### src/rtl/temp_avg_engine.sv
// Averages up to eight 8-bit sensor readings.
// One reading is accumulated per cycle, then a 16-step restoring divide yields the quotient and remainder.
module temp_avg_engine (
  input  logic        clk_i,
  input  logic        rst_n_i,
  input  logic        start_i,
  input  logic [63:0] sensors_data_i,
  input  logic [7:0]  sensors_en_i,
  output logic        busy_o,
  output logic        done_o,
  output logic [15:0] temp_Q_o,
  output logic [15:0] temp_R_o,
  output logic [7:0]  active_sensors_nr_o,
  output logic        div_zero_o
);

  typedef enum logic [1:0] {IDLE, ACCUM, DIVIDE, DONE} state_t;

  state_t      state, state_next;
  logic [63:0] data_q;
  logic [7:0]  en_q;
  logic [3:0]  step;
  logic [10:0] sum;
  logic [3:0]  count;
  logic [15:0] quo;
  logic [15:0] rem;

  logic [7:0]  reading;
  logic        sel;
  logic [10:0] sum_next;
  logic [3:0]  count_next;
  logic [15:0] divisor;
  logic [15:0] rem_shift;
  logic        fits;
  logic [15:0] rem_step;
  logic [15:0] quo_step;

  // Accumulate and divide-step datapath, shared by the FSM and the register update.
  always_comb begin
    reading    = data_q[{step[2:0], 3'b000} +: 8];
    sel        = en_q[step[2:0]];
    sum_next   = sum + (sel ? {3'b000, reading} : 11'd0);
    count_next = count + {3'b000, sel};
    divisor    = {12'd0, count};
    rem_shift  = {rem[14:0], quo[15]};
    fits       = (rem_shift >= divisor);
    rem_step   = fits ? (rem_shift - divisor) : rem_shift;
    quo_step   = {quo[14:0], fits};
  end

  always_ff @(posedge clk_i) begin
    if (!rst_n_i) state <= IDLE;
    else          state <= state_next;
  end

  // NOTE: every output of this block gets a default first, so no latch is inferred.
  always_comb begin
    state_next = state;
    busy_o     = (state != IDLE);
    done_o     = (state == DONE);
    case (state)
      IDLE:   if (start_i) state_next = ACCUM;
      ACCUM:  if (step[2:0] == 3'd7) state_next = (count_next != 4'd0) ? DIVIDE : DONE;
      DIVIDE: if (step == 4'd15) state_next = DONE;
      DONE:   state_next = IDLE;
      default: state_next = IDLE;
    endcase
  end

  // NOTE: sequential state uses non-blocking assignments; the reset clears every register
  // so an aborted pass leaves no trace on the outputs.
  always_ff @(posedge clk_i) begin
    if (!rst_n_i) begin
      data_q              <= '0;
      en_q                <= '0;
      step                <= '0;
      sum                 <= '0;
      count               <= '0;
      quo                 <= '0;
      rem                 <= '0;
      temp_Q_o            <= '0;
      temp_R_o            <= '0;
      active_sensors_nr_o <= '0;
      div_zero_o          <= 1'b0;
    end else begin
      case (state)
        IDLE: begin
          if (start_i) begin
            data_q <= sensors_data_i;
            en_q   <= sensors_en_i;
            sum    <= '0;
            count  <= '0;
            step   <= '0;
          end
        end
        ACCUM: begin
          sum   <= sum_next;
          count <= count_next;
          if (step[2:0] == 3'd7) begin
            step <= '0;
            quo  <= {5'd0, sum_next};
            rem  <= '0;
            if (count_next == 4'd0) begin
              temp_Q_o            <= '0;
              temp_R_o            <= '0;
              active_sensors_nr_o <= '0;
              div_zero_o          <= 1'b1;
            end
          end else begin
            step <= step + 4'd1;
          end
        end
        DIVIDE: begin
          quo  <= quo_step;
          rem  <= rem_step;
          step <= step + 4'd1;
          // Results land together with the final quotient bit, never mid-divide.
          if (step == 4'd15) begin
            temp_Q_o            <= quo_step;
            temp_R_o            <= rem_step;
            active_sensors_nr_o <= {4'd0, count};
            div_zero_o          <= 1'b0;
          end
        end
        default: ;
      endcase
    end
  end

endmodule

### config.mk
export PLATFORM = ihp-sg13g2
export DESIGN_NAME = temp_avg_engine
export DESIGN_NICKNAME = d
export VERILOG_FILES = /design/src/rtl/temp_avg_engine.sv
export SDC_FILE = /design/constraint.sdc
export NUM_CORES = 1
export LEC_CHECK = 0
export ABC_AREA = 1
export CAP_MARGIN = 10
export CORE_UTILIZATION = 40
export CTS_CLUSTER_SIZE = 7
export DETAILED_ROUTE_END_ITERATION = 16
export DONT_BUFFER_PORTS = 1
export GPL_TIMING_DRIVEN = 1
export MAX_ROUTING_LAYER = Metal4
export SYNTH_ARGS = -nofsm -noshare
export SYNTH_HDL_FRONTEND = slang
export SYNTH_SLANG_ARGS = --single-unit
### constraint.sdc
create_clock -name clk_i -period 2 [get_ports clk_i]
set_input_delay 0.2 -clock clk_i [delete_from_list [all_inputs] [get_ports clk_i]]
set_output_delay 0.2 -clock clk_i [all_outputs]
set_load 0.02 [all_outputs]
==> results of run 1 <==
-- per-layer routing --
layer / part of all wire, % / track usage (%) / vias up / routed length (um)
Metal1: - / - / 3989 / -
Metal2: 52 / 19.63 / 3417 / 17260
Metal3: 45 / 13.64 / 179 / 14990
Metal4: 3.3 / 0.1687 / 0 / 1105
Metal5: 0 / - / - / 0
-- path summary, 6_finish.rpt --
check | from | to | slack, ps | cells after the start
max | rem[0]$_SDFFE_PN0P_ | rem[0]$_SDFFE_PN0P_ | -130 | 26
min | sensors_data_i[59] | data_q[59]$_SDFFE_PN0P_ | 10 | 2
max reg2reg | rem[0]$_SDFFE_PN0P_ | rem[0]$_SDFFE_PN0P_ | -130 | 26
min reg2reg | data_q[55]$_SDFFE_PN0P_ | data_q[55]$_SDFFE_PN0P_ | 290 | 2
-- cell usage after synthesis, drive strengths merged --
master and count:
o21ai 134, buf 73, nand3 27, xnor2 9, a21o 3, nor3 3
nor4 1, and2 6, nand2 161, nand4 3, nand2b 17, nand3b 3
a221oi 3, a21oi 191, inv 108, tiehi 1, xor2 7, tielo 1
a22oi 18, nor2 46, or2 1, nor2b 8, dfrbpq 161
-- final cells by class --
class,instances,area share [%]
clock inverter,1,0.02770
clock buffer,49,7.655
timing repair buffer,242,13.18
multi-input combinational,641,29.73
inverter,108,3.130
sequential,161,40.18
tie,165,6.094
-- registers in the layout (all words and copies together) (netlist names) --
register             flops
step                     4
count                    4
rem                     15
en_q                     8
data_q                  64
temp_R_o                16
state                    2
quo                     16
div_zero_o               1
active_sensors_nr_o      4
sum                     11
temp_Q_o                16
-- metrics by stage --
stage / cell area (um^2) / total power (uW) / utilization (%) / hold slack, ps / setup TNS (ps)
3_5_place_dp: 16160 / 5297 / 44.55 / 281.5 / -30.71
4_1_cts: 18860 / 8869 / 51.96 / 1.472 / 0
2_1_floorplan: 16030 / 5127 / - / 266.0 / 0
6_report: 19650 / 8895 / 54.15 / 14.10 / -130.9
5_1_grt: 19650 / 9189 / 54.15 / 10.34 / -2828
3_3_place_gp: 16160 / 5289 / 44.55 / 277.4 / 0
-- repair_timing --
action,in CTS,in global routing
pin swaps,0,22
setup endpoints to repair,7,63
gates resized for setup,8,68
hold buffers,71,4
hold endpoints to repair,62,4
setup buffers,0,59
-- layout by cell type (no fill, tap or decap), types with 7 or more instances in the layout --
master	n
nor2_2	7
a21oi_1	176
buf_16	16
dfrbpq_1	156
inv_1	104
xor2_1	7
nand3_1	27
buf_2	18
nor2_1	39
dlygate4sd3_1	75
xnor2_1	9
nand2_2	19
nand2b_1	11
tiehi	161
a21oi_2	15
a22oi_1	18
buf_1	140
o21ai_1	134
nand2_1	142
buf_8	39
-- power breakdown --
group	total (uW)	switching, uW	internal (uW)
Clock	3450	1070	2370
Combinational	762	461	301
Sequential	4690	86.8	4600
-- critical path: stages (launching register included) --
cell and delay, ps:
dfrbpq_2 190, buf_1 70, buf_1 60, buf_1 70, buf_1 60, buf_1 80, buf_1 70, buf_1 60
buf_1 70, buf_1 70, buf_1 60, buf_1 70, buf_1 70, buf_1 60, buf_1 60, buf_1 70
buf_1 70, buf_1 60, buf_1 70, buf_1 80, buf_1 80, buf_1 80, buf_1 70, buf_1 80
buf_1 90, nand2_1 50, a21oi_1 80
-- kinds of logic after synthesis --
| kind of cell | after synthesis | share of synthesized area [%] |
|---|---|---|
| buffers and inverters | 181 | 8.627 |
| flip-flops | 161 | 53.12 |
| other | 2 | 0.09776 |
| AND/OR/NAND/NOR | 276 | 14.87 |
| AO/OA/AOI/OAI | 349 | 21.72 |
| XOR/XNOR | 16 | 1.564 |
==> results.md, run 1 <==
* Max Root-Sink Buffers at 3
* Slew HR at 88.69%
* Core Region at about 36000 um^2
* Max IR drop VDD at ~18 mV
* Post-synthesis sequential area ratio at between 50% and 60%
* CTS sink cnt at 161
* Max cap viols at 0
* Worst-Margin Slew at 283.7 ps
* Largest net degree at the start of global routing at 23
* Share of the synthesized area in the top cell type at 53.12%
* Minimum clock period at 2131 ps
* Tap Cells at 0
* Num rows at 50
* Status: finished with violations
* Via-to-Cell Ratio at 5.549
* Dpl hpwl at between 20000 and 25000 um
* RSZ-0062 raised after global routing: yes
* Failing checks: max-fanout violations, negative setup slack
* WP data required at 2240 ps
* Gr usage total at 11.35%
* Wire per inst at 24.40 um
* Mapped Area at approximately 15000 um^2
* Clk pin slew, worst setup/hold paths at 30 ps
* Final Hold Fails at 0
* Area taken by multi-input logic gates at 5842 um^2
* Vias in the first global route at 7458
* IO Count at 118
* DR iter-0 viols at 407
* Synthesis warning total at 1
* FMAX at 469.3 MHz
* Setup CP Type: reg2reg
* Clock latency on the worst-skew pair at 370 ps
* Leak at 1.162 uW
* Max-slew violations at 0
* Crit Path Max Fanout at 3
* Max Clock Skew at 6.161 ps
* Gpl congestion at 0.6004
* Area leader, netlist: dfrbpq_1
* Post-route ant nets at 0
* Power per cell area at ~450 nW/um^2
* Ant. Diodes at 0
* Fill count at 2012
* Startpoint types: register
* Max-fanout violation count at 1
* Total CTS buffers at about 50
* Post-route worst setup slack at -130.9 ps
* Pre-CTS setup slack at -17.40 ps
* Drt pass-1 iters at 4
* Ratio of cells with drive above 1 in the final layout at 10.10%
* Nets at 1443
* Reg area at 7896 um^2
* Setup violators final at 1
* Synthesis-to-finish area growth at 32.33%
* DRC at 0
* Total vias in the final route at between 7000 and 8000
* Final period utilization at 106.5%
* Die area at ~52000 um^2
* Initial antenna violation count at 0
* CP Data Arrival Time at about 2400 ps
* Remaining Overflow, GRT at 0
* Netlist cell types at 31
* Setup crit end kind: register
* Cells after Synth at around 1000
* CTS tree: built
* Flops & latches, synth at 161
* Area contributors post-synth: dfrbpq_1 (53%), a21oi_1 (12%), o21ai_1 (8.2%)
* Die Span X at 227.7 um
* PortBufs at 0
* Die H at 227.7 um
* Starting Density at 40.92%
* CTS root buffer: buf_8
* Post-route insts no fill at about 1400
* Placed cell count at 1180
* Routed WL at between 30000 and 40000 um
* Worst Hold Class: in2reg
* Syn avg cell area at 15.08 um^2
* CTS H-tree depth at 5
* First-pass GRT wire length at 49170 um
No activity file was read; power rests on OpenSTA's default activity.
==> run 2: changes to the inputs <==
--- a/config.mk
+++ b/config.mk
@@ -12,7 +12,9 @@
 export DETAILED_ROUTE_END_ITERATION = 16
 export DONT_BUFFER_PORTS = 1
 export GPL_TIMING_DRIVEN = 1
+export HOLD_SLACK_MARGIN = 0.12
 export MAX_ROUTING_LAYER = Metal4
+export PLACE_DENSITY = 0.53
 export SYNTH_ARGS = -nofsm -noshare
 export SYNTH_HDL_FRONTEND = slang
 export SYNTH_SLANG_ARGS = --single-unit
==> run 2 against run 1 <==
Net effect: the run ends with max-fanout violations unresolved; die area is the same; worst hold slack improved by 11 ps; worst setup slack better by 180 ps; design area increased by 4.2%; clock power barely moved; register-to-register slack better by 180 ps; non-clock buffer count increased by 25; power rose by 0.87%; largest power group unchanged; first-iteration DRC count decreased by 27%; sequential share of layout area shrank 1.6 points; sequential power hardly changed.
==> results.md, run 2 (synthesis results as in run 1) <==
* Startpoint types: register (unchanged)
* Total CTS buffers at 49 (unchanged)
* Worst Hold Class: in2reg (unchanged)
* Commonest non-fill, non-tap cell in the layout: a21oi_1 (unchanged)
* Slew HR at 84.61% (was 88.69%)
* Die Span X at 227.7 um (unchanged)
* Ant. Diodes at 0 (unchanged)
* Gpl congestion at 0.6342 (was 0.6004)
* Reg2Reg Depth at 17 (was 26)
* Pre-CTS setup slack at -33.51 ps (was -17.40 ps)
* Post-route ant nets at 0 (unchanged)
* Synthesis-to-finish area growth at 37.92% (was 32.33%)
* Post-route cell area at 20480 um^2 (was 19650 um^2)
* Largest reg by FF count: data_q (unchanged)
* Max Root-Sink Buffers at 3 (unchanged)
* Seq pwr share at 52.2% (was 52.7%)
* Min-delay src: rst_n_i (was sensors_data_i[59])
* Initial antenna violation count at 0 (unchanged)
* Pint at 7362 uW (was 7273 uW)
* Combinational share of power at 9.3% (was 8.6%)
* Worst R2R End: temp_R_o[0]$_SDFFE_PN0P_ (was rem[0]$_SDFFE_PN0P_)
* Hold EP: data_q[55]$_SDFFE_PN0P_ (was data_q[59]$_SDFFE_PN0P_)
* DRC at 0 (unchanged)
* Dpl cell area at 16230 um^2 (was 16160 um^2)
* FMAX at 512.3 MHz (was 469.3 MHz)
* Dpl hpwl at 23270 um (was 23070 um)
* Max Clock Skew at 4.914 ps (was 6.161 ps)
* Die H at 227.7 um (unchanged)
* Tap Cells at 0 (unchanged)
* RSZ-0062 raised after global routing: yes (unchanged)
* CTS tree: built (unchanged)
* Final period utilization at 97.60% (was 106.5%)
* Failing checks: max-fanout violations (was max-fanout violations, negative setup slack)
* Total chip power at 8972 uW (was 8895 uW)
* Max IR drop VDD at 9.268 mV (was 18.41 mV)
* Drt pass-1 iters at 6 (was 4)
* Routed WL at 31820 um (was 33350 um)
* Final Hold Fails at 0 (unchanged)
* Reg-to-reg startpoint: rem[0]$_SDFFE_PN0P_ (unchanged)
* Post-route worst setup slack at 47.92 ps (was -130.9 ps)
* Die area at 51830 um^2 (unchanged)
* Setup CP Type: reg2reg (unchanged)
* CTS root buffer: buf_8 (unchanged)
* Setup crit end kind: register (unchanged)
* Commonest cells after routing, fill and taps aside: a21oi_1 (180), tiehi (161), dfrbpq_1 (157) (was a21oi_1 (176), tiehi (161), dfrbpq_1 (156))
* Max reg flops at 64 (unchanged)
* Vias in the first global route at 7739 (was 7458)
* PortBufs at 0 (unchanged)
* Clock Power Share at 38.4% (was 38.7%)
* CTS H-tree depth at 5 (unchanged)
* IO Count at 118 (unchanged)
* CTS sink cnt at 161 (unchanged)
* Starting Density at 40.92% (unchanged)
* Largest net degree at the start of global routing at 97 (was 23)
* Flop2flop setup slack at 50 ps (was -130 ps)
* Switching Share at 17.94% (was 18.23%)
* First-pass GRT wire length at 50490 um (was 49170 um)
* Clock latency on the worst-skew pair at 370 ps (about the same)
* Gr usage total at 11.42% (was 11.35%)
* Max-slew violations at 0 (unchanged)
* Via-to-Cell Ratio at 5.310 (was 5.549)
* Setup violators final at 0 (was 1)
* WHS Path Cells at 2 (unchanged)
* Max-fanout violation count at 2 (was 1)
* Num rows at 50 (unchanged)
* Fill count at 2025 (was 2012)
* Max cap viols at 0 (unchanged)
* Minimum clock period at 1952 ps (was 2131 ps)
* Worst-Margin Slew at 386.0 ps (was 283.7 ps)
* Leak at 1.118 uW (was 1.162 uW)
* Nets at 1468 (was 1443)
* Power per cell area at 438.1 nW/um^2 (was 452.7 nW/um^2)
* Core Region at 36290 um^2 (unchanged)
* Wire per inst at 22.86 um (was 24.40 um)
* Remaining Overflow, GRT at 0 (unchanged)
* Switching pwr at 1609 uW (was 1622 uW)
* Crit Path Max Fanout at 7 (was 3)
* DR iter-0 viols at 297 (was 407)
* Status: finished with violations (unchanged)
* CP Data Arrival Time at 2190 ps (was 2370 ps)
* Ratio of cells with drive above 1 in the final layout at 9.555% (was 10.10%)
* Total vias in the final route at 7391 (was 7585)
* Clk pin slew, worst setup/hold paths at 30 ps (about the same)
* WP data required at 2240 ps (about the same)
[run 2: final cells by class]
cell class                      count  area, um^2  share of cell area (%)
Clock inverter                      1       5.443                 0.02658
Clock buffer                       49        1504                   7.345
Multi-Input combinational cell    641        5848                   28.56
Sequential cell                   161        7894                   38.55
Timing Repair Buffer              267        3417                   16.68
Inverter                          108       613.3                   2.995
Tie cell                          165        1198                   5.847
[run 2: worst max-delay path by stage]
stage	startpoint	end	slack, ps	cells past startpoint
after floorplan	count[1]$_SDFFE_PN0P_	rem[10]$_SDFFE_PN0P_	210	19
after global placement	step[0]$_SDFFE_PN0P_	temp_Q_o[6]$_SDFFE_PN0P_	30	17
after detailed placement	step[0]$_SDFFE_PN0P_	sum[9]$_SDFFE_PN0P_	-30	19
after CTS	step[0]$_SDFFE_PN0P_	sum[9]$_SDFFE_PN0P_	3	18
after global routing	rem[0]$_SDFFE_PN0P_	temp_R_o[1]$_SDFFE_PN0P_	-180	17
final	rem[0]$_SDFFE_PN0P_	temp_R_o[0]$_SDFFE_PN0P_	50	17
[run 2: per-stage QoR]
stage | hold WS, ps | utilization, % | cells | setup TNS [ps]
after floorplan | 266.0 | - | 1148 | 0
after global placement | 279.8 | 44.73 | 1185 | 0
after detailed placement | 282.2 | 44.73 | 1185 | -115.7
after CTS | -7.360 | 55.08 | 1372 | 0
after global routing | 128.6 | 56.44 | 1392 | -4414
final | 24.65 | 56.44 | 1392 | 0
[run 2: worst max-delay path, stage by stage, from the launching register on]
cell      delay [ps]
dfrbpq_2         190
xnor2_1          120
nand2_2           50
o21ai_1           70
nand2_2           50
o21ai_1           70
o21ai_1          180
nand2b_2         100
nor2_2            80
nand2b_2          60
nor3_2            90
nand3_1          140
nor3_2           140
nand2b_2          80
buf_4            100
nand3_1           40
nand3b_1         160
a21oi_1          100
[run 2: repair_timing]
item	in CTS	in global routing
resized for setup	5	66
pin swaps	0	29
hold endpoints to repair	98	12
hold buffers	136	4
setup endpoints to repair	13	63
setup buffers	1	16
[run 2: per-layer routing]
layer | GRT usage [%] | share of wire [%] | up-vias | routed length, um
Metal5 | - | 0 | - | 0
Metal1 | - | - | 4035 | -
Metal2 | 19.32 | 52 | 3282 | 16400
Metal3 | 14.19 | 47 | 74 | 15080
Metal4 | 0 | 1.1 | 0 | 337
[run 2: power groups by stage]
stage	clock (uW)	sequential, uW	combinational [uW]
after floorplan	0	4690	436
after global placement	0	4720	596
after detailed placement	0	4720	596
after CTS	3490	4690	796
after global routing	3640	4700	943
final	3450	4690	837
==> run 3: changes to the inputs <==
--- a/config.mk
+++ b/config.mk
@@ -14,7 +14,7 @@
 export GPL_TIMING_DRIVEN = 1
 export HOLD_SLACK_MARGIN = 0.12
 export MAX_ROUTING_LAYER = Metal4
-export PLACE_DENSITY = 0.53
+export PLACE_DENSITY = 0.57
 export SYNTH_ARGS = -nofsm -noshare
 export SYNTH_HDL_FRONTEND = slang
 export SYNTH_SLANG_ARGS = --single-unit
==> run 3 against run 2 <==
Net effect: the flow still finishes with violations (max-fanout violations); power is 0.48% higher; critical path depth stayed put; first-iteration DRC count is 13% higher; flip-flop and latch count stayed put; sequential power hardly changed; global-route usage is 0.16 points higher; final cell count is 0.22% higher; critical path type unchanged; largest power group unchanged.
==> results.md, run 3 (synthesis results as in run 1) <==
* Total CTS buffers at 49 (unchanged)
* DRC at 0 (unchanged)
* CTS tree: built (unchanged)
* Total vias in the final route at 7541 (was 7391)
* Largest net degree at the start of global routing at 82 (was 97)
* Hold EP: en_q[7]$_SDFFE_PN0P_ (was data_q[55]$_SDFFE_PN0P_)
* Worst R2R End: rem[2]$_SDFFE_PN0P_ (was temp_R_o[0]$_SDFFE_PN0P_)
* Post-route ant nets at 0 (unchanged)
* Max Clock Skew at 5.105 ps (was 4.914 ps)
* Final period utilization at 94.19% (was 97.60%)
* Max Root-Sink Buffers at 3 (unchanged)
* PortBufs at 0 (unchanged)
* Setup TNS at 0 ps (unchanged)
* Max cap viols at 0 (unchanged)
* FMAX at 530.9 MHz (was 512.3 MHz)
* Core Region at 36290 um^2 (unchanged)
* Clk pin slew, worst setup/hold paths at 30 ps (about the same)
* Max-fanout violation count at 1 (was 2)
* Metal4 Use GR at 0% (unchanged)
* Dpl hpwl at 23320 um (was 23270 um)
* Status: finished with violations (unchanged)
* Flop2flop setup slack at 120 ps (was 50 ps)
* Worst Hold Class: in2reg (unchanged)
* Minimum clock period at 1884 ps (was 1952 ps)
* Starting Density at 40.92% (unchanged)
* Metal2 Use GR at 20.28% (was 19.32%)
* Routed WL at 32920 um (was 31820 um)
* DR iter-0 viols at 337 (was 297)
* Via-to-Cell Ratio at 5.406 (was 5.310)
* Routed wl Metal4 at 313 um (was 337 um)
* Critical Path Start: count[1]$_SDFFE_PN0P_ (was rem[0]$_SDFFE_PN0P_)
* Vias in the first global route at 7770 (was 7739)
* Startpoint types: register (unchanged)
* CP Data Arrival Time at 2130 ps (was 2190 ps)
* Setup violators final at 0 (unchanged)
* Clock latency on the worst-skew pair at 370 ps (about the same)
* Metal3 WL at 15130 um (was 15080 um)
* First-pass GRT wire length at 50670 um (was 50490 um)
* Max-slew violations at 0 (unchanged)
* Die Span X at 227.7 um (unchanged)
* Gr usage total at 11.58% (was 11.42%)
* Die H at 227.7 um (unchanged)
* CTS H-tree depth at 5 (unchanged)
* Ratio of cells with drive above 1 in the final layout at 10.04% (was 9.555%)
* Num rows at 50 (unchanged)
* Global route hottest layer: Metal2 (unchanged)
* Fin util at 56.57% (was 56.44%)
* Reg-to-reg startpoint: count[1]$_SDFFE_PN0P_ (was rem[0]$_SDFFE_PN0P_)
* Wire per inst at 23.60 um (was 22.86 um)
* Drt pass-1 iters at 4 (was 6)
* Gpl congestion at 0.6204 (was 0.6342)
* IO Count at 118 (unchanged)
* Crit Path Max Fanout at 7 (unchanged)
* Final Hold Fails at 0 (unchanged)
* Metal2 WL at 17470 um (was 16400 um)
* Initial antenna violation count at 0 (unchanged)
* Slew HR at 88.66% (was 84.61%)
* Synthesis-to-finish area growth at 38.23% (was 37.92%)
* Remaining Overflow, GRT at 0 (unchanged)
* Commonest non-fill, non-tap cell in the layout: a21oi_1 (unchanged)
* Reg2Reg Depth at 17 (unchanged)
* Tap Cells at 0 (unchanged)
* Setup crit end kind: register (unchanged)
* Commonest cells after routing, fill and taps aside: a21oi_1 (183), tiehi (161), dfrbpq_1 (157) (was a21oi_1 (180), tiehi (161), dfrbpq_1 (157))
* Ant. Diodes at 0 (unchanged)
* Min-delay src: start_i (was rst_n_i)
* Max reg flops at 64 (unchanged)
* Placed cell count at 1189 (was 1185)
* Nets at 1471 (was 1468)
* Hold WS at 213.3 ps (was 24.65 ps)
* Failing checks: max-fanout violations (unchanged)
* Routing usage on Metal3 at 13.84% (was 14.19%)
* Worst-Margin Slew at 284.4 ps (was 386.0 ps)
* Post-route insts no fill at 1395 (was 1392)
* Power per cell area at 439.2 nW/um^2 (was 438.1 nW/um^2)
* CTS root buffer: buf_8 (unchanged)
* Largest reg by FF count: data_q (unchanged)
* Max IR drop VDD at 10.13 mV (was 9.268 mV)
* CTS sink cnt at 161 (unchanged)
* WP data required at 2250 ps (was 2240 ps)
* Setup CP Type: reg2reg (unchanged)
* WHS Path Cells at 3 (was 2)
* Die area at 51830 um^2 (unchanged)
* RSZ-0062 raised after global routing: yes (unchanged)
* Leak at 1.120 uW (was 1.118 uW)
==> run 3: critical path: stages (launching register included) <==
cell      delay [ps]
dfrbpq_1         180
xnor2_1          130
nand2_2           60
o21ai_1           80
nand2_2           50
o21ai_1           70
o21ai_1          170
nand2b_2          90
nor2_2            70
nand2b_2          60
nor3_2            90
nand3_1          130
nor3_2           110
nand2b_2          80
buf_4            100
o21ai_1          100
nand2_1           90
a21oi_1           80
==> run 3: what timing repair did <==
| item | 4_1_cts | 5_1_grt |
|---|---|---|
| setup buffers | 0 | 14 |
| endpoints found under the setup margin | 4 | 59 |
| pin swaps | 1 | 12 |
| cloned | 0 | 0 |
| hold buffers | 139 | 0 |
| gates resized for setup | 4 | 69 |
| endpoints found under the hold margin | 103 | 0 |
==> run 3: how the worst max path moves through the flow <==
stage / slack (ps) / cells past startpoint / end
after global routing: -70 / 17 / rem[2]$_SDFFE_PN0P_
final: 120 / 17 / rem[2]$_SDFFE_PN0P_
after CTS: 2 / 16 / temp_R_o[9]$_SDFFE_PN0P_
after floorplan: 210 / 19 / rem[10]$_SDFFE_PN0P_
after global placement: 30 / 22 / sum[9]$_SDFFE_PN0P_
after detailed placement: -3 / 18 / sum[10]$_SDFFE_PN0P_
==> run 3: report_power, final <==
group          internal (uW)  total, uW  switching (uW)
clock network           2370       3460            1090
registers               4600       4690            88.4
logic                    407        864             456
total                   7380       9020            1640
==> run 3: metal layers <==
| layer | share of wire, % | up-vias |
|---|---|---|
| Metal1 | - | 4051 |
| Metal2 | 53 | 3402 |
| Metal3 | 46 | 88 |
| Metal4 | 0.95 | 0 |
| Metal5 | 0 | - |
==> run 3: cell type report <==
type                            count  area, um^2
Clock buffer                       49        1504
Clock inverter                      1       5.443
Fill cell                        2003       15760
Inverter                          108       611.5
Multi-Input combinational cell    641        5842
Sequential cell                   161        7894
Tie cell                          165        1198
Timing Repair Buffer              270        3471
==> run 3: through the flow <==
| step | setup slack (ps) | total power (uW) | area, um^2 |
|---|---|---|---|
| floorplan | 214.4 | 5127 | 16030 |
| global placement | 26.30 | 5313 | 16300 |
| detailed placement | -2.973 | 5320 | 16300 |
| CTS | 1.558 | 8990 | 20090 |
| global route | -66.36 | 9306 | 20530 |
| finish | 116.3 | 9015 | 20530 |
